**config.mk**
```make
export PLATFORM = ihp-sg13g2
export DESIGN_NAME = ppu_vram_scheduler_flat
export DESIGN_NICKNAME = d
export VERILOG_FILES = /design/src/rtl/nes_ppu_pkg.sv /design/src/rtl/ppu_vram_scheduler_if.sv /design/src/rtl/ppu_fetch_addr_gen.sv /design/src/rtl/ppu_vram_scheduler.sv /design/src/flat_wrapper.sv
export SDC_FILE = /design/constraint.sdc
export NUM_CORES = 1
export LEC_CHECK = 0
export BUFFER_PORTS_ARGS = -buffer_cell sg13g2_buf_2
export CAP_MARGIN = 10
export CORE_MARGIN = 24
export CORE_UTILIZATION = 45
export CTS_CLUSTER_DIAMETER = 150
export DETAILED_ROUTE_END_ITERATION = 16
export PLACE_DENSITY_LB_ADDON = 0.1
export SETUP_SLACK_MARGIN = 0.1
export SYNTH_ARGS = -nofsm -noshare
export SYNTH_HDL_FRONTEND = slang
export SYNTH_HIERARCHICAL = 1
export SYNTH_SLANG_ARGS = --single-unit
```
**constraint.sdc**
```tcl
create_clock -name masterClk -period 1.6 [get_ports masterClk]
set_input_delay 0.24 -clock masterClk [delete_from_list [all_inputs] [get_ports masterClk]]
set_output_delay 0.24 -clock masterClk [all_outputs]
set_load 0.02 [all_outputs]
```
**src/rtl/nes_ppu_pkg.sv**
```systemverilog
// Shared types and constants for the PPU VRAM bus scheduler.
// Contents:
//   sched_state_e  - bus scheduler FSM states
//   fetch_kind_e   - background fetch index within a tile group (NT, AT, PTL, PTH)
//   NT_BASE, AT_BASE, PT_HI_OFS - render address constants
package nes_ppu_pkg;

   typedef enum logic [2:0] {
      StIdle,
      StRAddr,
      StRData,
      StCAddr,
      StCData
   } sched_state_e;

   typedef enum logic [1:0] {
      FkNt  = 2'd0,
      FkAt  = 2'd1,
      FkPtl = 2'd2,
      FkPth = 2'd3
   } fetch_kind_e;

   localparam logic [13:0] NT_BASE   = 14'h2000;
   localparam logic [13:0] AT_BASE   = 14'h23C0;
   localparam logic [13:0] PT_HI_OFS = 14'd8;

endpackage

```
**src/rtl/ppu_vram_scheduler_if.sv**
```systemverilog
// CPU data-port handshake plus the multiplexed VRAM bus pins.
// Modports:
//   master - the scheduler: drives ack/rdata and all bus pins, samples request and ad_in
//   slave  - the CPU port / memory side: drives request fields and ad_in
interface ppu_vram_scheduler_if #(
   parameter int unsigned ADDR_W = 14
);
   // CPU data port
   logic              cpu_req;
   logic              cpu_we;
   logic [ADDR_W-1:0] cpu_addr;
   logic [7:0]        cpu_wdata;
   logic              cpu_ack;
   logic [7:0]        cpu_rdata;
   // VRAM bus
   logic [ADDR_W-1:0] ppu_addr;
   logic              ale;
   logic              rd_n;
   logic              wr_n;
   logic [7:0]        ad_out;
   logic              ad_oe;
   logic [7:0]        ad_in;

   modport master (
      input  cpu_req, cpu_we, cpu_addr, cpu_wdata, ad_in,
      output cpu_ack, cpu_rdata, ppu_addr, ale, rd_n, wr_n, ad_out, ad_oe
   );

   modport slave (
      output cpu_req, cpu_we, cpu_addr, cpu_wdata, ad_in,
      input  cpu_ack, cpu_rdata, ppu_addr, ale, rd_n, wr_n, ad_out, ad_oe
   );

endinterface

```
**src/rtl/ppu_fetch_addr_gen.sv**
```systemverilog
// Combinational background fetch address generator.
// Ports:
//   fk       - fetch kind (NT, AT, PTL, PTH)
//   vaddr    - loopy v: [14:12] fine Y, [11:0] nametable/coarse index
//   bg_table - background pattern table select
//   nt_byte  - nametable byte fetched earlier in this group
//   addr     - resulting VRAM address
module ppu_fetch_addr_gen
   import nes_ppu_pkg::*;
#(
   parameter int unsigned ADDR_W = 14
) (
   input  fetch_kind_e       fk,
   input  logic [14:0]       vaddr,
   input  logic              bg_table,
   input  logic [7:0]        nt_byte,
   output logic [ADDR_W-1:0] addr
);

   logic [13:0] nt_addr;
   logic [13:0] at_addr;
   logic [13:0] ptl_addr;
   logic [13:0] sel_addr;

   assign nt_addr  = NT_BASE | {2'b00, vaddr[11:0]};
   assign at_addr  = AT_BASE | {2'b00, vaddr[11:10], 10'b0} | {8'b0, vaddr[9:7], 3'b0}
                             | {11'b0, vaddr[4:2]};
   // Bit 3 selects the plane, so it stays clear for the low plane.
   assign ptl_addr = {1'b0, bg_table, nt_byte, 1'b0, vaddr[14:12]};

   always_comb begin
      sel_addr = nt_addr;
      unique case (fk)
         FkNt:    sel_addr = nt_addr;
         FkAt:    sel_addr = at_addr;
         FkPtl:   sel_addr = ptl_addr;
         FkPth:   sel_addr = ptl_addr + PT_HI_OFS;
         default: sel_addr = nt_addr;
      endcase
   end

   assign addr = ADDR_W'(sel_addr);

endmodule

```
**src/rtl/ppu_vram_scheduler.sv**
```systemverilog
// Sole owner of the PPU VRAM bus. Runs the 8-dot background fetch group
// (NT, AT, PTL, PTH) while rendering is enabled, and otherwise serialises CPU
// data-port accesses. Each access is a two-dot ADDR (ALE) + DATA (strobe) pair.
// Ports:
//   masterClk, rst      - dot clock, synchronous active-high reset
//   render_en           - background rendering enabled (has priority over CPU)
//   vaddr, bg_table     - loopy v and pattern table select, sampled in each ADDR phase
//   bus                 - CPU handshake + AD/ALE/RD/WR pins (master modport)
//   nt_byte .. pt_hi    - last completed tile group
//   tile_valid          - one-dot pulse when the four tile bytes update
//   busy                - FSM not idle
// All outputs are registered: each output register is loaded with the value
// decoded from the state being entered.
module ppu_vram_scheduler
   import nes_ppu_pkg::*;
#(
   parameter int unsigned ADDR_W = 14
) (
   input  logic                        masterClk,
   input  logic                        rst,
   input  logic                        render_en,
   input  logic [14:0]                 vaddr,
   input  logic                        bg_table,
   ppu_vram_scheduler_if.master        bus,
   output logic [7:0]                  nt_byte,
   output logic [7:0]                  at_byte,
   output logic [7:0]                  pt_lo,
   output logic [7:0]                  pt_hi,
   output logic                        tile_valid,
   output logic                        busy
);

   sched_state_e state_q, state_d;
   fetch_kind_e  fk_q, fk_d;

   logic              cmd_we_q;
   logic [7:0]        cmd_wdata_q;
   logic [7:0]        sh_nt_q, sh_at_q, sh_ptl_q;

   logic [ADDR_W-1:0] addr_q, addr_d;
   logic              ale_q, ale_d;
   logic              rd_n_q, rd_n_d;
   logic              wr_n_q, wr_n_d;
   logic [7:0]        ad_out_q, ad_out_d;
   logic              ad_oe_q, ad_oe_d;
   logic              ack_q;
   logic [7:0]        rdata_q;
   logic [7:0]        nt_q, at_q, ptl_q, pth_q;
   logic              tile_valid_q;
   logic              busy_q;

   logic [ADDR_W-1:0] fetch_addr;

   // Address for the render fetch being entered; PTL/PTH use the NT byte of this group.
   ppu_fetch_addr_gen #(
      .ADDR_W (ADDR_W)
   ) u_addr_gen (
      .fk       (fk_d),
      .vaddr    (vaddr),
      .bg_table (bg_table),
      .nt_byte  (sh_nt_q),
      .addr     (fetch_addr)
   );

   // Next state and fetch index.
   always_comb begin
      state_d = state_q;
      fk_d    = fk_q;
      unique case (state_q)
         StIdle: begin
            if (render_en) begin
               state_d = StRAddr;
               fk_d    = FkNt;
            end else if (bus.cpu_req && !ack_q) begin
               // The ack dot is ignored so a held request cannot double-fire.
               state_d = StCAddr;
            end
         end
         StRAddr: state_d = StRData;
         StRData: begin
            if (render_en) begin
               state_d = StRAddr;
               fk_d    = fetch_kind_e'(fk_q + 2'd1);
            end else begin
               state_d = StIdle;
               fk_d    = FkNt;
            end
         end
         StCAddr: state_d = StCData;
         StCData: state_d = StIdle;
         default: begin
            state_d = StIdle;
            fk_d    = FkNt;
         end
      endcase
   end

   // Bus pin values for the state being entered.
   always_comb begin
      addr_d   = addr_q;
      ad_out_d = ad_out_q;
      ale_d    = 1'b0;
      rd_n_d   = 1'b1;
      wr_n_d   = 1'b1;
      ad_oe_d  = 1'b0;
      unique case (state_d)
         StRAddr: begin
            ale_d    = 1'b1;
            addr_d   = fetch_addr;
            ad_out_d = fetch_addr[7:0];
            ad_oe_d  = 1'b1;
         end
         StCAddr: begin
            ale_d    = 1'b1;
            addr_d   = bus.cpu_addr;
            ad_out_d = bus.cpu_addr[7:0];
            ad_oe_d  = 1'b1;
         end
         StRData: rd_n_d = 1'b0;
         StCData: begin
            if (cmd_we_q) begin
               wr_n_d   = 1'b0;
               ad_oe_d  = 1'b1;
               ad_out_d = cmd_wdata_q;
            end else begin
               rd_n_d = 1'b0;
            end
         end
         default: ;
      endcase
   end

   always_ff @(posedge masterClk) begin
      if (rst) begin
         state_q      <= StIdle;
         fk_q         <= FkNt;
         cmd_we_q     <= 1'b0;
         cmd_wdata_q  <= 8'h00;
         sh_nt_q      <= 8'h00;
         sh_at_q      <= 8'h00;
         sh_ptl_q     <= 8'h00;
         addr_q       <= '0;
         ale_q        <= 1'b0;
         rd_n_q       <= 1'b1;
         wr_n_q       <= 1'b1;
         ad_out_q     <= 8'h00;
         ad_oe_q      <= 1'b0;
         ack_q        <= 1'b0;
         rdata_q      <= 8'h00;
         nt_q         <= 8'h00;
         at_q         <= 8'h00;
         ptl_q        <= 8'h00;
         pth_q        <= 8'h00;
         tile_valid_q <= 1'b0;
         busy_q       <= 1'b0;
      end else begin
         state_q      <= state_d;
         fk_q         <= fk_d;
         addr_q       <= addr_d;
         ale_q        <= ale_d;
         rd_n_q       <= rd_n_d;
         wr_n_q       <= wr_n_d;
         ad_out_q     <= ad_out_d;
         ad_oe_q      <= ad_oe_d;
         busy_q       <= (state_d != StIdle);
         ack_q        <= 1'b0;
         tile_valid_q <= 1'b0;

         if (state_q == StIdle && state_d == StCAddr) begin
            cmd_we_q    <= bus.cpu_we;
            cmd_wdata_q <= bus.cpu_wdata;
         end

         if (state_q == StRData) begin
            unique case (fk_q)
               FkNt:  sh_nt_q  <= bus.ad_in;
               FkAt:  sh_at_q  <= bus.ad_in;
               FkPtl: sh_ptl_q <= bus.ad_in;
               FkPth: begin
                  // Only a completed group is published.
                  nt_q         <= sh_nt_q;
                  at_q         <= sh_at_q;
                  ptl_q        <= sh_ptl_q;
                  pth_q        <= bus.ad_in;
                  tile_valid_q <= 1'b1;
               end
               default: ;
            endcase
         end

         if (state_q == StCData) begin
            ack_q <= 1'b1;
            if (!cmd_we_q) begin
               rdata_q <= bus.ad_in;
            end
         end
      end
   end

   assign bus.ppu_addr  = addr_q;
   assign bus.ale       = ale_q;
   assign bus.rd_n      = rd_n_q;
   assign bus.wr_n      = wr_n_q;
   assign bus.ad_out    = ad_out_q;
   assign bus.ad_oe     = ad_oe_q;
   assign bus.cpu_ack   = ack_q;
   assign bus.cpu_rdata = rdata_q;
   assign nt_byte       = nt_q;
   assign at_byte       = at_q;
   assign pt_lo         = ptl_q;
   assign pt_hi         = pth_q;
   assign tile_valid    = tile_valid_q;
   assign busy          = busy_q;

endmodule
```
**src/flat_wrapper.sv**
```systemverilog
// flat-port wrapper written by rule: the top's interface ports become plain ports
module ppu_vram_scheduler_flat import nes_ppu_pkg::*;
#(
   parameter int unsigned ADDR_W = 14
)
  (masterClk, rst, render_en, vaddr, bg_table, nt_byte, at_byte, pt_lo, pt_hi, tile_valid, busy, bus_cpu_req, bus_cpu_we, bus_cpu_addr, bus_cpu_wdata, bus_ad_in, bus_cpu_ack, bus_cpu_rdata, bus_ppu_addr, bus_ale, bus_rd_n, bus_wr_n, bus_ad_out, bus_ad_oe);
  ppu_vram_scheduler_if #(.ADDR_W(ADDR_W)) bus_i ();
  input  logic masterClk;
  input  logic rst;
  input  logic render_en;
  input  logic [14:0] vaddr;
  input  logic bg_table;
  output logic [7:0] nt_byte;
  output logic [7:0] at_byte;
  output logic [7:0] pt_lo;
  output logic [7:0] pt_hi;
  output logic tile_valid;
  output logic busy;
  input wire logic [$bits(bus_i.cpu_req)-1:0] bus_cpu_req;
  input wire logic [$bits(bus_i.cpu_we)-1:0] bus_cpu_we;
  input wire logic [$bits(bus_i.cpu_addr)-1:0] bus_cpu_addr;
  input wire logic [$bits(bus_i.cpu_wdata)-1:0] bus_cpu_wdata;
  input wire logic [$bits(bus_i.ad_in)-1:0] bus_ad_in;
  output wire logic [$bits(bus_i.cpu_ack)-1:0] bus_cpu_ack;
  output wire logic [$bits(bus_i.cpu_rdata)-1:0] bus_cpu_rdata;
  output wire logic [$bits(bus_i.ppu_addr)-1:0] bus_ppu_addr;
  output wire logic [$bits(bus_i.ale)-1:0] bus_ale;
  output wire logic [$bits(bus_i.rd_n)-1:0] bus_rd_n;
  output wire logic [$bits(bus_i.wr_n)-1:0] bus_wr_n;
  output wire logic [$bits(bus_i.ad_out)-1:0] bus_ad_out;
  output wire logic [$bits(bus_i.ad_oe)-1:0] bus_ad_oe;
  assign bus_i.cpu_req = bus_cpu_req;
  assign bus_i.cpu_we = bus_cpu_we;
  assign bus_i.cpu_addr = bus_cpu_addr;
  assign bus_i.cpu_wdata = bus_cpu_wdata;
  assign bus_i.ad_in = bus_ad_in;
  assign bus_cpu_ack = bus_i.cpu_ack;
  assign bus_cpu_rdata = bus_i.cpu_rdata;
  assign bus_ppu_addr = bus_i.ppu_addr;
  assign bus_ale = bus_i.ale;
  assign bus_rd_n = bus_i.rd_n;
  assign bus_wr_n = bus_i.wr_n;
  assign bus_ad_out = bus_i.ad_out;
  assign bus_ad_oe = bus_i.ad_oe;
  ppu_vram_scheduler #(.ADDR_W(ADDR_W)) u_core (.masterClk(masterClk), .rst(rst), .render_en(render_en), .vaddr(vaddr), .bg_table(bg_table), .bus(bus_i), .nt_byte(nt_byte), .at_byte(at_byte), .pt_lo(pt_lo), .pt_hi(pt_hi), .tile_valid(tile_valid), .busy(busy));
endmodule
```
**ihp-sg13g2_excerpts/config.mk**
```make
# Some lines of ihp-sg13g2/config.mk
# A value set with ?= is a default, which the design's own settings replace.
export DONT_USE_CELLS += \
sg13g2_lgcp_1 \
sg13g2_sighold \
sg13g2_slgcp_1 \
sg13g2_dfrbp_2
export CORE_MARGIN ?= 17.5
export PLACE_DENSITY ?= 0.65
export MIN_ROUTING_LAYER    ?= Metal2
export MAX_ROUTING_LAYER    ?= Metal5
```
**ihp-sg13g2_excerpts/tech.lef**
```lef
# Some lines of ihp-sg13g2/lef/sg13g2_tech.lef
LAYER Metal2
  TYPE ROUTING ;
  DIRECTION VERTICAL ;
  PITCH 0.48 ;
  WIDTH 0.20 ;
END Metal2
LAYER Metal3
  TYPE ROUTING ;
  DIRECTION HORIZONTAL ;
  PITCH 0.42 ;
  WIDTH 0.20 ;
END Metal3
LAYER Metal4
  TYPE ROUTING ;
  DIRECTION VERTICAL ;
  PITCH 0.48 ;
  WIDTH 0.20 ;
END Metal4
LAYER Metal5
  TYPE ROUTING ;
  DIRECTION HORIZONTAL ;
  PITCH 0.42 ;
  WIDTH 0.20 ;
END Metal5
# Some lines of ihp-sg13g2/lef/sg13g2_stdcell.lef
SITE CoreSite
  CLASS CORE ;
  SIZE 0.48 BY 3.78 ;
END CoreSite
```
**ihp-sg13g2_excerpts/setRC.tcl**
```tcl
# Some lines of ihp-sg13g2/setRC.tcl
# kohm/um and pF/um, for estimates until the routed wires are extracted.
set_layer_rc -layer Metal2 -resistance 2.53519E-03 -capacitance 1.69121E-04
set_layer_rc -layer Metal3 -resistance 1.54329E-03 -capacitance 1.82832E-04
set_layer_rc -layer Metal4 -resistance 6.31424E-04 -capacitance 1.66454E-04
set_layer_rc -layer Metal5 -resistance 6.84051E-04 -capacitance 8.57431E-05
set_wire_rc -signal -resistance 2.07259E-03 -capacitance 1.73072E-04
set_wire_rc -clock -resistance 2.48603E-03 -capacitance 1.44812E-04
```
**ihp-sg13g2_excerpts/cells.lib**
```liberty
/* Excerpt of the cell library that the flow read, with its values unchanged. Cells: for some kinds
   of gate, the type with the most total area after synthesis (run 1). It also covers part of the
   worst setup path after synthesis (run 1). Some of that path's arcs have their delay table, with
   only the index points near the path's slews and loads. Where several tables fit an arc's edges,
   the slowest sets its delay; tables that set no delay on this path are left out. The other tables
   are samples, cut to their first index points. Other cells, attributes and tables are omitted. */
/* ihp-sg13g2/lib/sg13g2_stdcell_typ_1p20V_25C.lib */
library (sg13g2_stdcell_typ_1p20V_25C) {
  delay_model : table_lookup;
  capacitive_load_unit (1,pf);
  leakage_power_unit : "1pW";
  time_unit : "1ns";
  voltage_unit : "1V";
  nom_temperature : 25;
  nom_voltage : 1.2;
  operating_conditions (sg13g2_stdcell_typ_1p20V_25C) {
    process : 1;
    temperature : 25;
    voltage : 1.2;
  }
  power_lut_template (POWER_7x7ds1) {
    variable_1 : input_transition_time;
    variable_2 : total_output_net_capacitance;
  }
  lu_table_template (TIMING_DELAY_7x7ds1) {
    variable_1 : input_net_transition;
    variable_2 : total_output_net_capacitance;
  }
  power_lut_template (passive_POWER_7x1ds1) {
    variable_1 : input_transition_time;
  }
  cell (sg13g2_a21oi_1) {
    area : 9.072;
    cell_leakage_power : 114.477;
    pin (Y) {
      direction : "output";
      function : "!((A1*A2)+B1)";
      max_capacitance : 0.3;
    }
    pin (A1) {
      direction : "input";
      capacitance : 0.00301392;
      rise_capacitance : 0.00298592;
      fall_capacitance : 0.00304192;
    }
    pin (A2) {
      direction : "input";
      capacitance : 0.00304949;
      rise_capacitance : 0.00309582;
      fall_capacitance : 0.00300316;
    }
    pin (B1) {
      direction : "input";
      capacitance : 0.00287829;
      rise_capacitance : 0.0029488;
      fall_capacitance : 0.00280779;
    }
  }
  cell (sg13g2_and3_1) {
    area : 12.7008;
    pin (X) {
      direction : "output";
      function : "(A*B*C)";
      max_capacitance : 0.3;
      timing () {
        related_pin : "C";
        timing_sense : positive_unate;
        timing_type : combinational;
        cell_fall (TIMING_DELAY_7x7ds1) {
          index_1 ("0.0186, 0.0966");
          index_2 ("0.001, 0.0234, 0.039");
          values ( \
            "0.0691248, 0.127808, 0.163167", \
            "0.107598, 0.167, 0.202496" \
          );
        }
      }
    }
    pin (A) {
      direction : "input";
      capacitance : 0.00253572;
      rise_capacitance : 0.0025286;
      fall_capacitance : 0.00254283;
    }
    pin (B) {
      direction : "input";
      capacitance : 0.00251441;
      rise_capacitance : 0.00255653;
      fall_capacitance : 0.00247229;
    }
    pin (C) {
      direction : "input";
      capacitance : 0.00252248;
      rise_capacitance : 0.00257661;
      fall_capacitance : 0.00246835;
    }
  }
  cell (sg13g2_buf_4) {
    area : 14.5152;
    pin (X) {
      direction : "output";
      function : "A";
      max_capacitance : 1.2;
      timing () {
        related_pin : "A";
        timing_sense : positive_unate;
        timing_type : combinational;
        cell_fall (TIMING_DELAY_7x7ds1) {
          index_1 ("0.0186, 0.0966");
          index_2 ("0.001, 0.0936");
          values ( \
            "0.0624446, 0.126646", \
            "0.0998451, 0.165055" \
          );
        }
      }
    }
    pin (A) {
      direction : "input";
      capacitance : 0.00370215;
      rise_capacitance : 0.0038592;
      fall_capacitance : 0.00354511;
    }
  }
  cell (sg13g2_dfrbpq_1) {
    area : 48.9888;
    cell_leakage_power : 510.516;
    pin (Q) {
      direction : "output";
      function : "IQ";
      max_capacitance : 0.3;
      timing () {
        related_pin : "CLK";
        timing_sense : non_unate;
        timing_type : rising_edge;
        cell_fall (TIMING_DELAY_7x7ds1) {
          index_1 ("0.0186, 0.0966");
          index_2 ("0.0234, 0.039");
          values ( \
            "0.209118, 0.243731", \
            "0.246853, 0.281603" \
          );
        }
      }
    }
    pin (CLK) {
      direction : "input";
      capacitance : 0.00276968;
      rise_capacitance : 0.00296935;
      fall_capacitance : 0.00253673;
      internal_power () {
        rise_power (passive_POWER_7x1ds1) {
          index_1 ("0.0186, 0.0966");
          values ( \
            "0.0110468, 0.0106605" \
          );
        }
      }
    }
    pin (D) {
      direction : "input";
      capacitance : 0.00141962;
      rise_capacitance : 0.00140953;
      fall_capacitance : 0.00142972;
    }
    pin (RESET_B) {
      direction : "input";
      capacitance : 0.00508666;
      rise_capacitance : 0.00509659;
      fall_capacitance : 0.00507838;
    }
    ff (IQ,IQN) {
      clear : "RESET_B'";
      clocked_on : "CLK";
      next_state : "D";
    }
  }
  cell (sg13g2_mux2_1) {
    area : 18.144;
    cell_leakage_power : 246.339;
    pin (X) {
      direction : "output";
      function : "(!S*A0)+(S*A1)";
      max_capacitance : 0.3;
      timing () {
        related_pin : "A0";
        timing_sense : positive_unate;
        timing_type : combinational;
        cell_fall (TIMING_DELAY_7x7ds1) {
          index_1 ("0.0186, 0.0966, 0.174");
          index_2 ("0.001, 0.0234");
          values ( \
            "0.0971854, 0.171616", \
            "0.128783, 0.204304", \
            "0.152721, 0.23051" \
          );
        }
      }
    }
    pin (A0) {
      direction : "input";
      capacitance : 0.00278055;
      rise_capacitance : 0.00282301;
      fall_capacitance : 0.00273808;
    }
    pin (A1) {
      direction : "input";
      capacitance : 0.00288461;
      rise_capacitance : 0.0029269;
      fall_capacitance : 0.00284232;
    }
    pin (S) {
      direction : "input";
      capacitance : 0.00505031;
      rise_capacitance : 0.00509659;
      fall_capacitance : 0.00500403;
    }
  }
  cell (sg13g2_nand2_1) {
    area : 7.2576;
    cell_leakage_power : 81.2456;
    pin (Y) {
      direction : "output";
      function : "!(A*B)";
      max_capacitance : 0.3;
      internal_power () {
        related_pin : "B";
        rise_power (POWER_7x7ds1) {
          index_1 ("0.0186, 0.0966, 0.174");
          index_2 ("0.001, 0.0234");
          values ( \
            "0.00191815, 0.00206323", \
            "0.00176814, 0.00192937", \
            "0.00188254, 0.00186873" \
          );
        }
      }
    }
    pin (A) {
      direction : "input";
      capacitance : 0.00288593;
      rise_capacitance : 0.00292764;
      fall_capacitance : 0.00284422;
    }
    pin (B) {
      direction : "input";
      capacitance : 0.00297812;
      rise_capacitance : 0.00309603;
      fall_capacitance : 0.0028602;
    }
  }
  cell (sg13g2_nand3_1) {
    area : 9.072;
    pin (Y) {
      direction : "output";
      function : "!(A*B*C)";
      max_capacitance : 0.3;
      timing () {
        related_pin : "A";
        timing_sense : negative_unate;
        timing_type : combinational;
        cell_fall (TIMING_DELAY_7x7ds1) {
          index_1 ("0.0186, 0.0966, 0.174");
          index_2 ("0.001, 0.0234, 0.039");
          values ( \
            "0.0439296, 0.180243, 0.273306", \
            "0.0694206, 0.217081, 0.310674", \
            "0.0856332, 0.252329, 0.347774" \
          );
        }
      }
    }
    pin (A) {
      direction : "input";
      capacitance : 0.00287977;
      rise_capacitance : 0.00291574;
      fall_capacitance : 0.0028438;
    }
    pin (B) {
      direction : "input";
      capacitance : 0.00300949;
      rise_capacitance : 0.00311491;
      fall_capacitance : 0.00290407;
    }
    pin (C) {
      direction : "input";
      capacitance : 0.00297917;
      rise_capacitance : 0.00310025;
      fall_capacitance : 0.00285809;
    }
  }
  cell (sg13g2_nor3_1) {
    area : 9.072;
    pin (Y) {
      direction : "output";
      function : "!(A+B+C)";
      max_capacitance : 0.3;
      timing () {
        related_pin : "B";
        timing_sense : negative_unate;
        timing_type : combinational;
        cell_rise (TIMING_DELAY_7x7ds1) {
          index_1 ("0.0186, 0.0966, 0.174");
          index_2 ("0.001, 0.0234");
          values ( \
            "0.0713288, 0.270165", \
            "0.0964829, 0.298894", \
            "0.112423, 0.325133" \
          );
        }
      }
    }
    pin (A) {
      direction : "input";
      capacitance : 0.00301098;
      rise_capacitance : 0.00297013;
      fall_capacitance : 0.00305182;
    }
    pin (B) {
      direction : "input";
      capacitance : 0.00302226;
      rise_capacitance : 0.00301265;
      fall_capacitance : 0.00303188;
    }
    pin (C) {
      direction : "input";
      capacitance : 0.00289876;
      rise_capacitance : 0.00297618;
      fall_capacitance : 0.00282134;
    }
  }
  cell (sg13g2_o21ai_1) {
    area : 9.072;
    pin (Y) {
      direction : "output";
      function : "!((A1+A2)*B1)";
      max_capacitance : 0.3;
      timing () {
        related_pin : "B1";
        timing_sense : negative_unate;
        timing_type : combinational;
        when : "(!A1 * A2)";
        cell_rise (TIMING_DELAY_7x7ds1) {
          index_1 ("0.0186, 0.0966");
          index_2 ("0.001, 0.0234");
          values ( \
            "0.0262113, 0.103863", \
            "0.049992, 0.147256" \
          );
        }
      }
    }
    pin (A1) {
      direction : "input";
      capacitance : 0.00337155;
      rise_capacitance : 0.00346418;
      fall_capacitance : 0.00327892;
    }
    pin (A2) {
      direction : "input";
      capacitance : 0.0033406;
      rise_capacitance : 0.00352754;
      fall_capacitance : 0.00315366;
    }
    pin (B1) {
      direction : "input";
      capacitance : 0.00320963;
      rise_capacitance : 0.00329962;
      fall_capacitance : 0.00311964;
    }
  }
}
```
---- The excerpt's cells in the synthesized netlist (run 1) ----
instances and area
  cell type         number  total area (µm²)
  dfrbpq_1          106     5192.8
  nand2_1           137     994.3
  a21oi_1           80      725.8
  mux2_1            25      453.6
  nor3_1            19      172.4
  o21ai_1           15      136.1
  buf_4             8       116.1
  nand3_1           10      90.7
  and3_1            7       88.9
  other types (27)  143     1525.6
  total             550     9496.3

---- Worst setup path after synthesis (run 1), arc by arc ----
OpenSTA, ideal clock, no wires.
launch
  path kind ............................... reg-to-reg
  clock arrival at the launching flip-flop .. 0.0000 ns
arcs
  cell type  timing arc  transitions   input slew (ns)  fanout  load (pF)  arc delay (ns)
  dfrbpq_1   CLK -> Q    rise -> fall  0.0000           2       0.0236     0.2004
  buf_4      A -> X      fall -> fall  0.0791           6       0.0245     0.1079
  nand2b_2   A_N -> Y    fall -> fall  0.0353           4       0.0168     0.1283
  mux2_1     A0 -> X     fall -> fall  0.0658           1       0.0032     0.1235
  o21ai_1    A2 -> Y     fall -> rise  0.0365           1       0.0031     0.0805
  nand2b_1   B -> Y      rise -> fall  0.0704           2       0.0059     0.0756
  nand2_1    B -> Y      fall -> rise  0.0530           5       0.0166     0.0878
  buf_2      A -> X      rise -> rise  0.0848           10      0.0341     0.1392
  o21ai_1    A1 -> Y     rise -> fall  0.0805           1       0.0031     0.0773
  o21ai_1    B1 -> Y     fall -> rise  0.0448           2       0.0058     0.0524
  nand3_1    A -> Y      rise -> fall  0.0959           1       0.0025     0.0788
  and3_1     C -> X      fall -> fall  0.0590           1       0.0030     0.0944
  nor3_1     B -> Y      fall -> rise  0.0234           1       0.0014     0.0765
end of the path
  arrival ................................. 1.3228 ns
  required time ........................... 1.4704 ns
  path slack .............................. 0.1476 ns

==> report_table.html, run 1 <==
<table>
<tr><th>Metric</th><th>Value</th></tr>
<tr><th colspan="2">Run status</th></tr>
<tr><td>Outcome</td><td>complete, but fails checks</td></tr>
<tr><td>Violations in the final reports</td><td>fanout limit</td></tr>
<tr><th colspan="2">Logic synthesis</th></tr>
<tr><td>Cell types occupying the most area after synthesis</td><td>dfrbpq_1, nand2_1, a21oi_1</td></tr>
<tr><td>Leading cell types by count after synthesis</td><td>nand2_1, dfrbpq_1, a21oi_1</td></tr>
<tr><td>Combined area of all synthesized cells</td><td>9497 um^2</td></tr>
<tr><td>Synth Flop Type</td><td>dfrbpq_1</td></tr>
<tr><td>Post-synthesis register bit count</td><td>106</td></tr>
<tr><td>Largest area contributor in the synthesized netlist</td><td>dfrbpq_1</td></tr>
<tr><td>Area fraction of the dominant cell type after synthesis</td><td>0.5468</td></tr>
<tr><td>Number of warnings issued by yosys</td><td>5</td></tr>
<tr><td>Average size of a mapped cell</td><td>17.27 um^2</td></tr>
<tr><td>Unique masters post-synth</td><td>36</td></tr>
<tr><td>Dominant cell by count in the synthesized netlist</td><td>nand2_1</td></tr>
<tr><td>Register area share after synthesis</td><td>0.5468</td></tr>
<tr><td>Mapped Cells</td><td>550</td></tr>
<tr><th colspan="2">Worst setup path</th></tr>
<tr><td>CP Data Required Time</td><td>1.76 ns</td></tr>
<tr><td>Maximum fanout along the worst path</td><td>7</td></tr>
<tr><td>Worst setup SP type</td><td>register</td></tr>
<tr><td>Largest delay contributor family on the critical path</td><td>simple AND/OR/NAND/NOR gates</td></tr>
<tr><td>Category of the most critical setup path</td><td>reg2reg</td></tr>
<tr><td>Critical path's slowest cell</td><td>dfrbpq_2</td></tr>
<tr><td>Type of element capturing the critical path</td><td>register</td></tr>
<tr><td>Launch point of the worst path</td><td>u_core/bus.ale$_SDFF_PP0_</td></tr>
<tr><td>CP Data Arrival Time</td><td>1.57 ns</td></tr>
<tr><td>CP Buf/Inv Count</td><td>1</td></tr>
<tr><td>Highest cell delay on the worst timing path</td><td>0.22 ns</td></tr>
<tr><td>Crit-path cells</td><td>nand2b_2 &gt; mux2_1 &gt; o21ai_1 &gt; nand2b_1 &gt; nand2_2 &gt; inv_2 &gt; mux2_1 &gt; nand3_1 &gt; and3_1 &gt; nor3_1</td></tr>
<tr><td>Source of the worst register-to-register timing path</td><td>u_core/bus.ale$_SDFF_PP0_</td></tr>
<tr><td>Most common cell on crit path</td><td>mux2_1</td></tr>
<tr><th colspan="2">Route</th></tr>
<tr><td>Vias/cell</td><td>5.290</td></tr>
<tr><td>Initial DRC Count</td><td>177</td></tr>
<tr><td>Routed length per instance</td><td>25.16 um</td></tr>
<tr><td>Post-route DRC violation count</td><td>0</td></tr>
<tr><td>Number of iterations in the first detailed-routing pass</td><td>4</td></tr>
<tr><td>Final Routed Wirelength</td><td>20,460 um</td></tr>
<tr><td>Post-DRT Antenna Nets</td><td>0</td></tr>
<tr><td>Via count</td><td>4,301</td></tr>
<tr><th colspan="2">Clocking</th></tr>
<tr><td>CTS root buf</td><td>buf_8</td></tr>
<tr><td>Buffers from clock root to sink, at most</td><td>2</td></tr>
<tr><td>Number of buffers created by CTS</td><td>17</td></tr>
<tr><td>TritonCTS clock tree</td><td>built</td></tr>
<tr><td>Depth of the CTS H-tree</td><td>4</td></tr>
<tr><td>Sinks on the clock net</td><td>106</td></tr>
<tr><td>CTS hold repair buffers</td><td>0</td></tr>
<tr><td>Clock insertion delay at the later pin of the skew report</td><td>0.29 ns</td></tr>
<tr><td>CTS clk-pin slew, worst paths</td><td>0.03 ns</td></tr>
<tr><th colspan="2">Hold path</th></tr>
<tr><td>Launch point of the worst hold path</td><td>bus_cpu_wdata[7]</td></tr>
<tr><td>Worst hold-check path type</td><td>in2reg</td></tr>
<tr><th colspan="2">Place</th></tr>
<tr><td>Input/output buffers</td><td>119</td></tr>
<tr><td>Post-detailed-placement cell area</td><td>11,110 um^2</td></tr>
<tr><td>Final weighted congestion of routability-driven global placement</td><td>0.5214</td></tr>
<tr><td>Estimated wirelength of the detail-placed design</td><td>16,330 um</td></tr>
<tr><th colspan="2">Cells and area</th></tr>
<tr><td>Final instance area</td><td>11,960 um^2</td></tr>
<tr><td>Share of the core filled with cells in the final layout</td><td>0.5901</td></tr>
<tr><td>Number of diodes</td><td>0</td></tr>
<tr><td>Count of nets after finishing</td><td>860</td></tr>
<tr><td>Layout fillers</td><td>1,143</td></tr>
<tr><td>Share of layout cells above drive strength 1</td><td>0.2042</td></tr>
<tr><td>Growth of design area from synthesis to finish</td><td>25.98%</td></tr>
<tr><th colspan="2">Timing</th></tr>
<tr><td>Setup skew after layout</td><td>0.003350 ns</td></tr>
<tr><td>Final-report max-slew violation count</td><td>0</td></tr>
<tr><td>Worst-case headroom to the max-slew limit</td><td>0.8836</td></tr>
<tr><td>Clock period minus worst slack</td><td>1.409 ns</td></tr>
<tr><td>Setup repair after global routing missed its margin</td><td>false</td></tr>
<tr><td>Total negative setup slack</td><td>0 ns</td></tr>
<tr><td>Max-fanout violation count</td><td>1</td></tr>
<tr><td>Fmax</td><td>709.6 MHz</td></tr>
<tr><td>Part of the cycle the worst path needs</td><td>0.8808</td></tr>
<tr><td>Count of endpoints failing hold in the final timing report</td><td>0</td></tr>
<tr><td>Pin slew with the least headroom to its limit</td><td>0.2918 ns</td></tr>
<tr><td>Number of failing setup endpoints in the final timing report</td><td>0</td></tr>
<tr><th colspan="2">Floorplanning</th></tr>
<tr><td>Total core area</td><td>20,270 um^2</td></tr>
<tr><td>I/O pin count</td><td>120</td></tr>
<tr><td>Chip Height</td><td>193.3 um</td></tr>
<tr><td>Number of rows created at floorplan</td><td>37</td></tr>
<tr><td>Die Wd</td><td>193.3 um</td></tr>
<tr><td>Number of tap cells added at floorplan</td><td>0</td></tr>
<tr><td>Effective utilization at floorplan</td><td>0.4684</td></tr>
<tr><td>Floorplan die area</td><td>37,350 um^2</td></tr>
<tr><th colspan="2">GRT</th></tr>
<tr><td>Pin count of the biggest net entering global routing</td><td>17</td></tr>
<tr><td>Overall track demand over capacity in global routing</td><td>0.07473</td></tr>
<tr><td>Antenna violations before repair</td><td>0</td></tr>
<tr><td>Via count of the first global-routing pass</td><td>4,741</td></tr>
<tr><td>First-pass GRT wire length</td><td>31,170 um</td></tr>
<tr><td>Residual overflow from global routing</td><td>0</td></tr>
<tr><th colspan="2">Power and ir drop</th></tr>
<tr><td>Standby leakage power</td><td>575.4 nW</td></tr>
<tr><td>PD cells</td><td>545.4 nW/um^2</td></tr>
<tr><td>VDD IR max</td><td>0.03598 V</td></tr>
<tr><th colspan="2">Job</th></tr>
<tr><td>Number of maximum-capacitance constraint violations</td><td>0</td></tr>
</table>
## metal layers
metal   vias up  wire, um  track usage
Metal1     2322         -            -
Metal2     1940     10290       0.1700
Metal3       39      9931       0.1325
Metal4        0       239            0
Metal5        -         0            0
## registers in the layout, indices dropped and copies added (netlist names)
register,count
u_core/bus.cpu_rdata,8
u_core/busy,1
u_core/bus.rd_n,1
u_core/pt_lo,8
u_core/bus.ad_out,8
u_core/sh_nt_q,8
u_core/state_q,2
u_core/bus.ad_oe,1
u_core/sh_ptl_q,8
u_core/bus.cpu_ack,1
u_core/bus.wr_n,1
u_core/tile_valid,1
u_core/cmd_wdata_q,8
u_core/at_byte,8
u_core/fk_q,2
u_core/nt_byte,8
u_core/pt_hi,8
u_core/cmd_we_q,1
u_core/bus.ppu_addr,14
u_core/bus.ale,1
u_core/sh_at_q,8
## logic make-up after synthesis
group | count (synthesis) | share of synthesized area
mux | 26 | 0.04987
buf+inv | 48 | 0.07108
simple gates | 263 | 0.2272
other cells | 1 | 0.0007643
flops | 106 | 0.5468
compound gates | 106 | 0.1043
## worst min-delay path: cells and delay by family
kind                   cells  cell delay, ns
buffers and inverters      1            0.06
AOI/OAI and AO/OA          1            0.05
and+or+nand+nor            1            0.03
## per-stage QoR
step                power (mW)  cells  setup slack (ns)  hold slack, ns
floorplan                4.118    655            0.1476          0.2733
global placement         4.273    786           0.07951          0.2854
detailed placement       4.280    788           0.06271          0.2895
CTS                      6.564    812            0.1369          0.1007
global route             6.729    813            0.1104         0.09854
finish                   6.525    813            0.1908          0.1156
## timing repair
| action | CTS | global route |
|---|---|---|
| hold endpoints to repair | 0 | 0 |
| setup buffers | 1 | 1 |
| setup endpoints to repair | 6 | 18 |
| gates resized for setup | 3 | 8 |
| pin swaps | 0 | 1 |
## layout make-up
class | count | area [um^2] | area share
clock inverters | 6 | 32.66 | 0.002730
tie cells | 106 | 769.3 | 0.06430
multi-input cells | 395 | 3632 | 0.3036
repair buffers | 176 | 1542 | 0.1289
flip-flops and latches | 106 | 5198 | 0.4345
clock buffers | 17 | 749.3 | 0.06263
inverters | 7 | 39.92 | 0.003336
## report_power, final
group | switching [mW] | internal, mW
Sequential | 0.0422 | 3.71
Clock | 0.761 | 1.51
Combinational | 0.299 | 0.209
## path summary, 6_finish.rpt
check	to	slack (ns)	cells after the start
max reg2reg	u_core/bus.ad_out[2]$_SDFFE_PP0P_	0.19	10
max	u_core/bus.ad_out[2]$_SDFFE_PP0P_	0.19	10
min reg2reg	u_core/pt_lo[3]$_SDFFE_PP0P_	0.30	2
min	u_core/cmd_wdata_q[7]$_SDFFE_PP0P_	0.12	3
## layout by cell type (no fill, tap or decap), drive strengths merged
master	n
or3	1
and3	7
tiehi	106
mux2	26
a21o	1
and2	6
a221oi	1
a22oi	8
dfrbpq	106
buf	193
inv	13
nand2b	24
nor3	21
a21oi	81
nor2b	3
nor4	3
o21ai	15
or2	3
nor2	45
nand3	10
nand2	140
No activity file was read; power rests on OpenSTA's default activity.
==> run 2, diff against run 1 <==
ABC_AREA = 1   (was not set)
CORE_MARGIN = 22   (was 24)
==> run 2 against run 1 <==
Critical path type unchanged. Clock power about the same. First-iteration DRC count increased by 32%. Clock-buffer cell count stayed put. The run still ends with fanout limit unresolved. Area after synthesis up 0.17%. Critical endpoint is now u_core/bus.ppu_addr[5]$_SDFFE_PP0P_. Worst setup slack lost 0.0082 ns. Cell count is 9.0% higher. Global-route usage increased by 0.19 points. Critical path depth grew 2. Sequential power hardly changed.
==> report_table.html, run 2 <==
<table>
<tr><th>Metric</th><th>Value</th></tr>
<tr><th colspan="2">Logic synthesis</th></tr>
<tr><td>Largest area contributor in the synthesized netlist</td><td>dfrbpq_1 (unchanged)</td></tr>
<tr><td>Average size of a mapped cell</td><td>15.59 um^2 (was 17.27 um^2)</td></tr>
<tr><td>Mapped Cells</td><td>610 (was 550)</td></tr>
<tr><td>Combined area of all synthesized cells</td><td>9513 um^2 (was 9497 um^2)</td></tr>
<tr><td>Dominant cell by count in the synthesized netlist</td><td>inv_1 (was nand2_1)</td></tr>
<tr><td>Leading cell types by count after synthesis</td><td>inv_1, dfrbpq_1, o21ai_1 (was nand2_1, dfrbpq_1, a21oi_1)</td></tr>
<tr><td>Unique masters post-synth</td><td>23 (was 36)</td></tr>
<tr><td>Area fraction of the dominant cell type after synthesis</td><td>0.5459 (was 0.5468)</td></tr>
<tr><td>Post-synthesis register bit count</td><td>106 (unchanged)</td></tr>
<tr><td>Register area share after synthesis</td><td>0.5459 (was 0.5468)</td></tr>
<tr><td>Number of warnings issued by yosys</td><td>5 (unchanged)</td></tr>
<tr><td>Synth Flop Type</td><td>dfrbpq_1 (unchanged)</td></tr>
<tr><td>Cell types occupying the most area after synthesis</td><td>dfrbpq_1, o21ai_1, a21oi_1 (was dfrbpq_1, nand2_1, a21oi_1)</td></tr>
<tr><th colspan="2">GRT</th></tr>
<tr><td>Overall track demand over capacity in global routing</td><td>0.07663 (was 0.07473)</td></tr>
<tr><td>Via count of the first global-routing pass</td><td>4,702 (was 4,741)</td></tr>
<tr><td>Residual overflow from global routing</td><td>0 (unchanged)</td></tr>
<tr><td>Pin count of the biggest net entering global routing</td><td>17 (unchanged)</td></tr>
<tr><td>Antenna violations before repair</td><td>0 (unchanged)</td></tr>
<tr><td>First-pass GRT wire length</td><td>31,260 um (was 31,170 um)</td></tr>
<tr><th colspan="2">Power and ir drop</th></tr>
<tr><td>Clk pwr share</td><td>0.346 (was 0.348)</td></tr>
<tr><td>PD cells</td><td>542.7 nW/um^2 (was 545.4 nW/um^2)</td></tr>
<tr><td>VDD IR max</td><td>0.01232 V (was 0.03598 V)</td></tr>
<tr><td>Power dissipated by switching net loads</td><td>1.159 mW (was 1.102 mW)</td></tr>
<tr><td>Fraction of power spent switching nets</td><td>0.1756 (was 0.1688)</td></tr>
<tr><td>Fraction of power consumed by combinational cells</td><td>0.082 (was 0.078)</td></tr>
<tr><td>Internal power of the cells</td><td>5.439 mW (was 5.423 mW)</td></tr>
<tr><td>Standby leakage power</td><td>601.5 nW (was 575.4 nW)</td></tr>
<tr><td>Register share of total power</td><td>0.572 (was 0.575)</td></tr>
<tr><th colspan="2">Cells and area</th></tr>
<tr><td>Layout fillers</td><td>1,184 (was 1,143)</td></tr>
<tr><td>Number of diodes</td><td>0 (unchanged)</td></tr>
<tr><td>Share of layout cells above drive strength 1</td><td>0.1919 (was 0.2042)</td></tr>
<tr><td>Number of flip-flops under the largest register name</td><td>14 (unchanged)</td></tr>
<tr><td>Growth of design area from synthesis to finish</td><td>27.83% (was 25.98%)</td></tr>
<tr><td>Most common cell after layout, fill and taps aside</td><td>buf_2 (was nand2_1)</td></tr>
<tr><td>Commonest cells after routing, fill and taps aside</td><td>buf_2, inv_1, tiehi, dfrbpq_1, o21ai_1 (was nand2_1, buf_2, tiehi, dfrbpq_1, a21oi_1)</td></tr>
<tr><td>Count of nets after finishing</td><td>933 (was 860)</td></tr>
<tr><th colspan="2">Timing</th></tr>
<tr><td>Setup skew after layout</td><td>0.006919 ns (was 0.003350 ns)</td></tr>
<tr><td>Total negative setup slack</td><td>0 ns (unchanged)</td></tr>
<tr><td>Max-fanout violation count</td><td>1 (unchanged)</td></tr>
<tr><td>Final-report max-slew violation count</td><td>0 (unchanged)</td></tr>
<tr><td>Part of the cycle the worst path needs</td><td>0.8859 (was 0.8808)</td></tr>
<tr><td>Clock period minus worst slack</td><td>1.417 ns (was 1.409 ns)</td></tr>
<tr><td>Setup repair after global routing missed its margin</td><td>false (unchanged)</td></tr>
<tr><td>Worst-case headroom to the max-slew limit</td><td>0.8774 (was 0.8836)</td></tr>
<tr><td>Pin slew with the least headroom to its limit</td><td>0.3073 ns (was 0.2918 ns)</td></tr>
<tr><td>Fmax</td><td>705.5 MHz (was 709.6 MHz)</td></tr>
<tr><td>Number of failing setup endpoints in the final timing report</td><td>0 (unchanged)</td></tr>
<tr><td>Count of endpoints failing hold in the final timing report</td><td>0 (unchanged)</td></tr>
<tr><td>Min Hold Slack</td><td>0.1388 ns (was 0.1156 ns)</td></tr>
<tr><th colspan="2">Route</th></tr>
<tr><td>Detail Route Metal3 WL</td><td>8606 um (was 9931 um)</td></tr>
<tr><td>Post-route DRC violation count</td><td>0 (unchanged)</td></tr>
<tr><td>Routed length per instance</td><td>23.00 um (was 25.16 um)</td></tr>
<tr><td>WL Metal2</td><td>11,340 um (was 10,290 um)</td></tr>
<tr><td>Final Routed Wirelength</td><td>20,380 um (was 20,460 um)</td></tr>
<tr><td>Number of iterations in the first detailed-routing pass</td><td>4 (unchanged)</td></tr>
<tr><td>Initial DRC Count</td><td>233 (was 177)</td></tr>
<tr><td>Via count</td><td>4,533 (was 4,301)</td></tr>
<tr><td>Vias/cell</td><td>5.116 (was 5.290)</td></tr>
<tr><td>Post-DRT Antenna Nets</td><td>0 (unchanged)</td></tr>
<tr><td>Metal4 wire length</td><td>433 um (was 239 um)</td></tr>
<tr><th colspan="2">Floorplanning</th></tr>
<tr><td>Number of tap cells added at floorplan</td><td>0 (unchanged)</td></tr>
<tr><td>Floorplan die area</td><td>35,870 um^2 (was 37,350 um^2)</td></tr>
<tr><td>Die Wd</td><td>189.4 um (was 193.3 um)</td></tr>
<tr><td>Effective utilization at floorplan</td><td>0.4569 (was 0.4684)</td></tr>
<tr><td>I/O pin count</td><td>120 (unchanged)</td></tr>
<tr><td>Number of rows created at floorplan</td><td>38 (was 37)</td></tr>
<tr><td>Chip Height</td><td>189.4 um (was 193.3 um)</td></tr>
<tr><td>Total core area</td><td>20,820 um^2 (was 20,270 um^2)</td></tr>
<tr><th colspan="2">Worst setup path</th></tr>
<tr><td>CP Data Required Time</td><td>1.77 ns (was 1.76 ns)</td></tr>
<tr><td>Source of the worst register-to-register timing path</td><td>u_core/bus.ale$_SDFF_PP0_ (unchanged)</td></tr>
<tr><td>Category of the most critical setup path</td><td>reg2reg (unchanged)</td></tr>
<tr><td>Worst setup SP type</td><td>register (unchanged)</td></tr>
<tr><td>Reg2Reg Depth</td><td>12 (was 10)</td></tr>
<tr><td>RR Endpoint</td><td>u_core/bus.ppu_addr[5]$_SDFFE_PP0P_ (was u_core/bus.ad_out[2]$_SDFFE_PP0P_)</td></tr>
<tr><td>Type of element capturing the critical path</td><td>register (unchanged)</td></tr>
<tr><td>Maximum fanout along the worst path</td><td>7 (unchanged)</td></tr>
<tr><td>CP Data Arrival Time</td><td>1.59 ns (was 1.57 ns)</td></tr>
<tr><td>Minimum setup slack among reg-to-reg paths</td><td>0.18 ns (was 0.19 ns)</td></tr>
<tr><th colspan="2">Place</th></tr>
<tr><td>Input/output buffers</td><td>119 (unchanged)</td></tr>
<tr><td>Final weighted congestion of routability-driven global placement</td><td>0.5228 (was 0.5214)</td></tr>
<tr><td>Estimated wirelength of the detail-placed design</td><td>16,420 um (was 16,330 um)</td></tr>
<tr><th colspan="2">Clocking</th></tr>
<tr><td>CTS hold repair buffers</td><td>0 (unchanged)</td></tr>
<tr><td>Buffers from clock root to sink, at most</td><td>2 (unchanged)</td></tr>
<tr><td>TritonCTS clock tree</td><td>built (unchanged)</td></tr>
<tr><td>Clock insertion delay at the later pin of the skew report</td><td>0.30 ns (was 0.29 ns)</td></tr>
<tr><td>Sinks on the clock net</td><td>106 (unchanged)</td></tr>
<tr><td>CTS root buf</td><td>buf_8 (unchanged)</td></tr>
<tr><td>Number of buffers created by CTS</td><td>17 (unchanged)</td></tr>
<tr><td>Depth of the CTS H-tree</td><td>4 (unchanged)</td></tr>
<tr><td>CTS clk-pin slew, worst paths</td><td>0.03 ns (about the same)</td></tr>
<tr><th colspan="2">Hold path</th></tr>
<tr><td>Launch point of the worst hold path</td><td>rst (was bus_cpu_wdata[7])</td></tr>
<tr><td>Worst hold-check path type</td><td>in2reg (unchanged)</td></tr>
<tr><td>Hold EP</td><td>u_core/fk_q[0]$_SDFF_PP0_ (was u_core/cmd_wdata_q[7]$_SDFFE_PP0P_)</td></tr>
<tr><td>Worst Hold Depth</td><td>2 (was 3)</td></tr>
<tr><th colspan="2">Run status</th></tr>
<tr><td>Outcome</td><td>complete, but fails checks (unchanged)</td></tr>
<tr><td>Violations in the final reports</td><td>fanout limit (unchanged)</td></tr>
<tr><th colspan="2">Job</th></tr>
<tr><td>Number of maximum-capacitance constraint violations</td><td>0 (unchanged)</td></tr>
</table>
-- run 2: repair_timing --
item | 4_1_cts | 5_1_grt
hold endpoints to repair | 0 | 0
pin swaps | 0 | 14
resized for setup | 1 | 18
setup endpoints to repair | 4 | 21
setup buffers | 0 | 8
-- run 2: logic make-up (layout without fill, tap and decap cells) --
| group | count (synthesis) | after routing | synth area share |
|---|---|---|---|
| and+or+nand+nor | 180 | 180 | 0.1595 |
| muxes | 2 | 2 | 0.003815 |
| buffers and inverters | 151 | 322 | 0.1272 |
| DFF | 106 | 106 | 0.5459 |
| AOI/OAI and AO/OA | 170 | 170 | 0.1629 |
| other | 1 | 106 | 0.0007629 |
-- run 2: routing by layer --
metal / GRT usage / vias up / share of wire
Metal5: 0 / - / 0
Metal1: - / 2485 / -
Metal4: 0 / 0 / 0.021
Metal3: 0.1206 / 65 / 0.42
Metal2: 0.1943 / 1983 / 0.56
-- run 2: worst max path at each step --
stage	start	endpoint	cells past startpoint
2_1_floorplan	u_core/bus.ale$_SDFF_PP0_	u_core/bus.ppu_addr[3]$_SDFFE_PP0P_	11
6_report	u_core/bus.ale$_SDFF_PP0_	u_core/bus.ppu_addr[5]$_SDFFE_PP0P_	12
4_1_cts	u_core/bus.ale$_SDFF_PP0_	u_core/bus.ppu_addr[4]$_SDFFE_PP0P_	12
5_1_grt	u_core/bus.ale$_SDFF_PP0_	u_core/bus.ad_out[3]$_SDFFE_PP0P_	12
3_3_place_gp	render_en	u_core/bus.ppu_addr[5]$_SDFFE_PP0P_	13
3_5_place_dp	u_core/bus.ale$_SDFF_PP0_	u_core/bus.ad_out[7]$_SDFFE_PP0P_	12
-- run 2: power by group through the flow --
| stage | Combinational, mW | Sequential (mW) | Clock, mW |
|---|---|---|---|
| floorplan | 0.294 | 3.84 | 0 |
| global placement | 0.519 | 3.80 | 0 |
| detailed placement | 0.524 | 3.81 | 0 |
| CTS | 0.528 | 3.78 | 2.34 |
| global route | 0.607 | 3.78 | 2.42 |
| finish | 0.541 | 3.78 | 2.28 |
-- run 2: critical path, cell delays in order (launching register included) --
cell and delay [ns]:
dfrbpq_2 0.20, buf_1 0.08, nand2_2 0.05, nand3_1 0.15, nand2_2 0.07, nand2_2 0.11, nor2_2 0.17, buf_2 0.14
nand2_2 0.04, nand3_1 0.06, nor2b_2 0.13, nor3_2 0.04, nor2_1 0.06
-- run 2: cell type report --
type / instances / area, um^2 / area share
multi-input combinational: 352 / 3150 / 0.2590
clock inverter: 6 / 32.66 / 0.002686
timing repair buffer: 186 / 1624 / 0.1335
tie: 106 / 769.3 / 0.06326
inverter: 113 / 636.9 / 0.05237
sequential: 106 / 5198 / 0.4275
clock buffer: 17 / 749.3 / 0.06162
-- run 2: metrics by stage --
stage          setup slack [ns]  cell area [um^2]  power (mW)  cells    util
5_1_grt                 0.06918             12160       6.810    886  0.5840
4_1_cts                  0.1116             12020       6.639    878  0.5773
2_1_floorplan            0.2775             10270       4.131    715       -
3_5_place_dp            0.09930             11230       4.332    855  0.5394
3_3_place_gp             0.1638             11230       4.324    855  0.5394
6_report                 0.1825             12160       6.599    886  0.5840
==> run 3, diff against run 2 <==
SETUP_SLACK_MARGIN = 0.4   (was 0.1)
==> run 3 against run 2 <==
The flow still finishes with violations (fanout limit). Critical path type unchanged. Non-clock buffer count increased by 23. Wire length increased by 2.6%. Cell count rose by 3.6%. Total power is 1.9% higher. Highest routed layer unchanged. Global-route usage increased by 0.17 points.
==> report_table.html, run 3 (same netlist as run 2, synthesis figures left out) <==
<table>
<tr><th>Metric</th><th>Value</th></tr>
<tr><th colspan="2">Route</th></tr>
<tr><td>Post-DRT Antenna Nets</td><td>0 (unchanged)</td></tr>
<tr><td>Post-route DRC violation count</td><td>0 (unchanged)</td></tr>
<tr><td>Initial DRC Count</td><td>205 (was 233)</td></tr>
<tr><td>Metal4 wire length</td><td>630 um (was 433 um)</td></tr>
<tr><td>Final Routed Wirelength</td><td>20,920 um (was 20,380 um)</td></tr>
<tr><td>Vias/cell</td><td>5.120 (was 5.116)</td></tr>
<tr><td>Detail Route Metal3 WL</td><td>8786 um (was 8606 um)</td></tr>
<tr><td>Routed length per instance</td><td>22.78 um (was 23.00 um)</td></tr>
<tr><td>WL Metal2</td><td>11,500 um (was 11,340 um)</td></tr>
<tr><td>Number of iterations in the first detailed-routing pass</td><td>4 (unchanged)</td></tr>
<tr><td>Via count</td><td>4,700 (was 4,533)</td></tr>
<tr><th colspan="2">GRT</th></tr>
<tr><td>Metal2 demand-to-capacity share in global routing</td><td>0.2002 (was 0.1943)</td></tr>
<tr><td>GRT busiest layer</td><td>Metal2 (unchanged)</td></tr>
<tr><td>First-pass GRT wire length</td><td>31,810 um (was 31,260 um)</td></tr>
<tr><td>Metal4 demand-to-capacity share in global routing</td><td>0.002497 (was 0)</td></tr>
<tr><td>Residual overflow from global routing</td><td>0 (unchanged)</td></tr>
<tr><td>Overall track demand over capacity in global routing</td><td>0.07838 (was 0.07663)</td></tr>
<tr><td>Metal3 usage in global routing</td><td>0.1202 (was 0.1206)</td></tr>
<tr><td>Antenna violations before repair</td><td>0 (unchanged)</td></tr>
<tr><td>Via count of the first global-routing pass</td><td>4,782 (was 4,702)</td></tr>
<tr><td>Pin count of the biggest net entering global routing</td><td>17 (unchanged)</td></tr>
<tr><th colspan="2">Timing</th></tr>
<tr><td>Part of the cycle the worst path needs</td><td>0.8547 (was 0.8859)</td></tr>
<tr><td>Clock period minus worst slack</td><td>1.367 ns (was 1.417 ns)</td></tr>
<tr><td>Total negative setup slack</td><td>0 ns (unchanged)</td></tr>
<tr><td>Number of failing setup endpoints in the final timing report</td><td>0 (unchanged)</td></tr>
<tr><td>Setup repair after global routing missed its margin</td><td>true (was false)</td></tr>
<tr><td>Worst-case headroom to the max-slew limit</td><td>0.9223 (was 0.8774)</td></tr>
<tr><td>Final-report max-slew violation count</td><td>0 (unchanged)</td></tr>
<tr><td>Max-fanout violation count</td><td>1 (unchanged)</td></tr>
<tr><td>Setup skew after layout</td><td>0.02383 ns (was 0.006919 ns)</td></tr>
<tr><td>Pin slew with the least headroom to its limit</td><td>0.1949 ns (was 0.3073 ns)</td></tr>
<tr><td>Fmax</td><td>731.3 MHz (was 705.5 MHz)</td></tr>
<tr><td>Count of endpoints failing hold in the final timing report</td><td>0 (unchanged)</td></tr>
<tr><td>Min Hold Slack</td><td>0.1583 ns (was 0.1388 ns)</td></tr>
<tr><th colspan="2">Hold path</th></tr>
<tr><td>Launch point of the worst hold path</td><td>bus_cpu_wdata[4] (was rst)</td></tr>
<tr><td>Worst hold-check path type</td><td>in2reg (unchanged)</td></tr>
<tr><th colspan="2">Worst setup path</th></tr>
<tr><td>Highest cell delay on the worst timing path</td><td>0.20 ns (about the same)</td></tr>
<tr><td>Maximum fanout along the worst path</td><td>7 (unchanged)</td></tr>
<tr><td>Critical path's slowest cell</td><td>dfrbpq_2 (unchanged)</td></tr>
<tr><td>Crit-path cells</td><td>nor2_2 &gt; inv_2 &gt; nor3_2 &gt; o21ai_1 &gt; nand2_2 &gt; nor2_2 &gt; buf_1 &gt; nand2_1 &gt; nand3_1 &gt; nor2b_2 &gt; nor3_2 &gt; nor2_1 (was buf_1 &gt; nand2_2 &gt; nand3_1 &gt; nand2_2 &gt; nand2_2 &gt; nor2_2 &gt; buf_2 &gt; nand2_2 &gt; nand3_1 &gt; nor2b_2 &gt; nor3_2 &gt; nor2_1)</td></tr>
<tr><td>Largest delay contributor family on the critical path</td><td>simple AND/OR/NAND/NOR gates (unchanged)</td></tr>
<tr><td>Source of the worst register-to-register timing path</td><td>u_core/state_q[2]$_SDFF_PP0_ (was u_core/bus.ale$_SDFF_PP0_)</td></tr>
<tr><td>Worst setup SP type</td><td>register (unchanged)</td></tr>
<tr><td>CP Buf/Inv Count</td><td>2 (unchanged)</td></tr>
<tr><td>CP Data Arrival Time</td><td>1.54 ns (was 1.59 ns)</td></tr>
<tr><td>Category of the most critical setup path</td><td>reg2reg (unchanged)</td></tr>
<tr><td>Type of element capturing the critical path</td><td>register (unchanged)</td></tr>
<tr><td>CP Data Required Time</td><td>1.77 ns (about the same)</td></tr>
<tr><td>Launch point of the worst path</td><td>u_core/state_q[2]$_SDFF_PP0_ (was u_core/bus.ale$_SDFF_PP0_)</td></tr>
<tr><td>Minimum setup slack among reg-to-reg paths</td><td>0.23 ns (was 0.18 ns)</td></tr>
<tr><th colspan="2">Clocking</th></tr>
<tr><td>Sinks on the clock net</td><td>106 (unchanged)</td></tr>
<tr><td>Buffers from clock root to sink, at most</td><td>2 (unchanged)</td></tr>
<tr><td>CTS root buf</td><td>buf_8 (unchanged)</td></tr>
<tr><td>Depth of the CTS H-tree</td><td>4 (unchanged)</td></tr>
<tr><td>Clock insertion delay at the later pin of the skew report</td><td>0.31 ns (was 0.30 ns)</td></tr>
<tr><td>TritonCTS clock tree</td><td>built (unchanged)</td></tr>
<tr><td>Number of buffers created by CTS</td><td>17 (unchanged)</td></tr>
<tr><td>CTS clk-pin slew, worst paths</td><td>0.03 ns (about the same)</td></tr>
<tr><th colspan="2">Floorplanning</th></tr>
<tr><td>Total core area</td><td>20,820 um^2 (unchanged)</td></tr>
<tr><td>Die Wd</td><td>189.4 um (unchanged)</td></tr>
<tr><td>Number of tap cells added at floorplan</td><td>0 (unchanged)</td></tr>
<tr><td>I/O pin count</td><td>120 (unchanged)</td></tr>
<tr><td>Effective utilization at floorplan</td><td>0.4569 (unchanged)</td></tr>
<tr><td>Floorplan die area</td><td>35,870 um^2 (unchanged)</td></tr>
<tr><td>Number of rows created at floorplan</td><td>38 (unchanged)</td></tr>
<tr><td>Chip Height</td><td>189.4 um (unchanged)</td></tr>
<tr><th colspan="2">Place</th></tr>
<tr><td>Final weighted congestion of routability-driven global placement</td><td>0.5509 (was 0.5228)</td></tr>
<tr><td>Estimated wirelength of the detail-placed design</td><td>16,550 um (was 16,420 um)</td></tr>
<tr><td>Input/output buffers</td><td>119 (unchanged)</td></tr>
<tr><td>Number of placed instances with taps included</td><td>850 (was 855)</td></tr>
<tr><th colspan="2">Power and ir drop</th></tr>
<tr><td>Fraction of power consumed by combinational cells</td><td>0.087 (was 0.082)</td></tr>
<tr><td>Fraction of power spent switching nets</td><td>0.1773 (was 0.1756)</td></tr>
<tr><td>Power dissipated by switching net loads</td><td>1.191 mW (was 1.159 mW)</td></tr>
<tr><td>Internal power of the cells</td><td>5.529 mW (was 5.439 mW)</td></tr>
<tr><td>PD cells</td><td>538.4 nW/um^2 (was 542.7 nW/um^2)</td></tr>
<tr><td>Clk pwr share</td><td>0.351 (was 0.346)</td></tr>
<tr><td>Standby leakage power</td><td>587.1 nW (was 601.5 nW)</td></tr>
<tr><td>VDD IR max</td><td>0.01918 V (was 0.01232 V)</td></tr>
<tr><td>Register share of total power</td><td>0.562 (was 0.572)</td></tr>
<tr><th colspan="2">Cells and area</th></tr>
<tr><td>Commonest cells after routing, fill and taps aside</td><td>buf_2, inv_1, tiehi, dfrbpq_1, o21ai_1 (unchanged)</td></tr>
<tr><td>Final Instance Count excl. Fillers</td><td>918 (was 886)</td></tr>
<tr><td>Number of diodes</td><td>0 (unchanged)</td></tr>
<tr><td>Growth of design area from synthesis to finish</td><td>31.22% (was 27.83%)</td></tr>
<tr><td>Share of layout cells above drive strength 1</td><td>0.2102 (was 0.1919)</td></tr>
<tr><td>Count of nets after finishing</td><td>956 (was 933)</td></tr>
<tr><td>Share of the core filled with cells in the final layout</td><td>0.5995 (was 0.5840)</td></tr>
<tr><td>Number of flip-flops under the largest register name</td><td>14 (unchanged)</td></tr>
<tr><td>Most common cell after layout, fill and taps aside</td><td>buf_2 (unchanged)</td></tr>
<tr><th colspan="2">Run status</th></tr>
<tr><td>Violations in the final reports</td><td>fanout limit (unchanged)</td></tr>
<tr><td>Outcome</td><td>complete, but fails checks (unchanged)</td></tr>
<tr><th colspan="2">Job</th></tr>
<tr><td>Number of maximum-capacitance constraint violations</td><td>0 (unchanged)</td></tr>
</table>
run 3: cell count changes in the layout (fill, tap and decap cells not counted), sizes merged:
cell / previous run / this run
buf: 203 / 235
run 3: layout make-up:
cell class | count | area, um^2
clock buffer | 26 | 814.7
clock inverter | 6 | 32.66
fill | 1152 | 8339
inverter | 113 | 640.5
multi-input combinational | 352 | 3186
sequential | 106 | 5198
tie | 106 | 769.3
timing repair buffer | 209 | 1842
run 3: final timing paths:
kind                                                       endpoint  cells past startpoint
worst max-delay path            u_core/bus.ppu_addr[0]$_SDFFE_PP0P_                     12
worst min-delay path             u_core/cmd_wdata_q[4]$_SDFFE_PP0P_                      3
worst max register to register  u_core/bus.ppu_addr[0]$_SDFFE_PP0P_                     12
worst min register to register         u_core/pt_lo[6]$_SDFFE_PP0P_                      2
run 3: worst register-to-register path, delay by kind of cell, from the launching register on:
family / cells / stage delay (ns)
buffers and inverters: 2 / 0.12
AOI/OAI and AO/OA: 1 / 0.10
and+or+nand+nor: 9 / 0.83
DFF: 1 / 0.20
run 3: what timing repair did:
action / 4_1_cts / 5_1_grt
gates cloned: 0 / 0
setup endpoints to repair: 39 / 36
pin swaps: 8 / 23
setup buffers: 10 / 26
hold buffers: 0 / 0
resized for setup: 14 / 26
run 3: power by group through the flow:
stage | clock network [mW] | registers (mW) | logic (mW)
after floorplan | 0 | 3.84 | 0.295
after global placement | 0 | 3.81 | 0.526
after detailed placement | 0 | 3.81 | 0.528
after CTS | 2.43 | 3.78 | 0.545
after global routing | 2.51 | 3.78 | 0.651
final | 2.36 | 3.78 | 0.584
run 3: per-layer routing:
layer   up-vias  share of wire
Metal1     2536              -
Metal2     2066           0.55
Metal3       98           0.42
Metal4        0          0.030
Metal5        -              0
run 3: stage by stage:
step	power (mW)	setup slack, ns	instance area, um^2
after floorplan	4.132	0.3781	10290
after global placement	4.332	0.2164	11200
after detailed placement	4.337	0.1455	11200
after CTS	6.747	0.3102	12180
after global routing	6.942	0.1601	12480
final	6.721	0.2326	12480
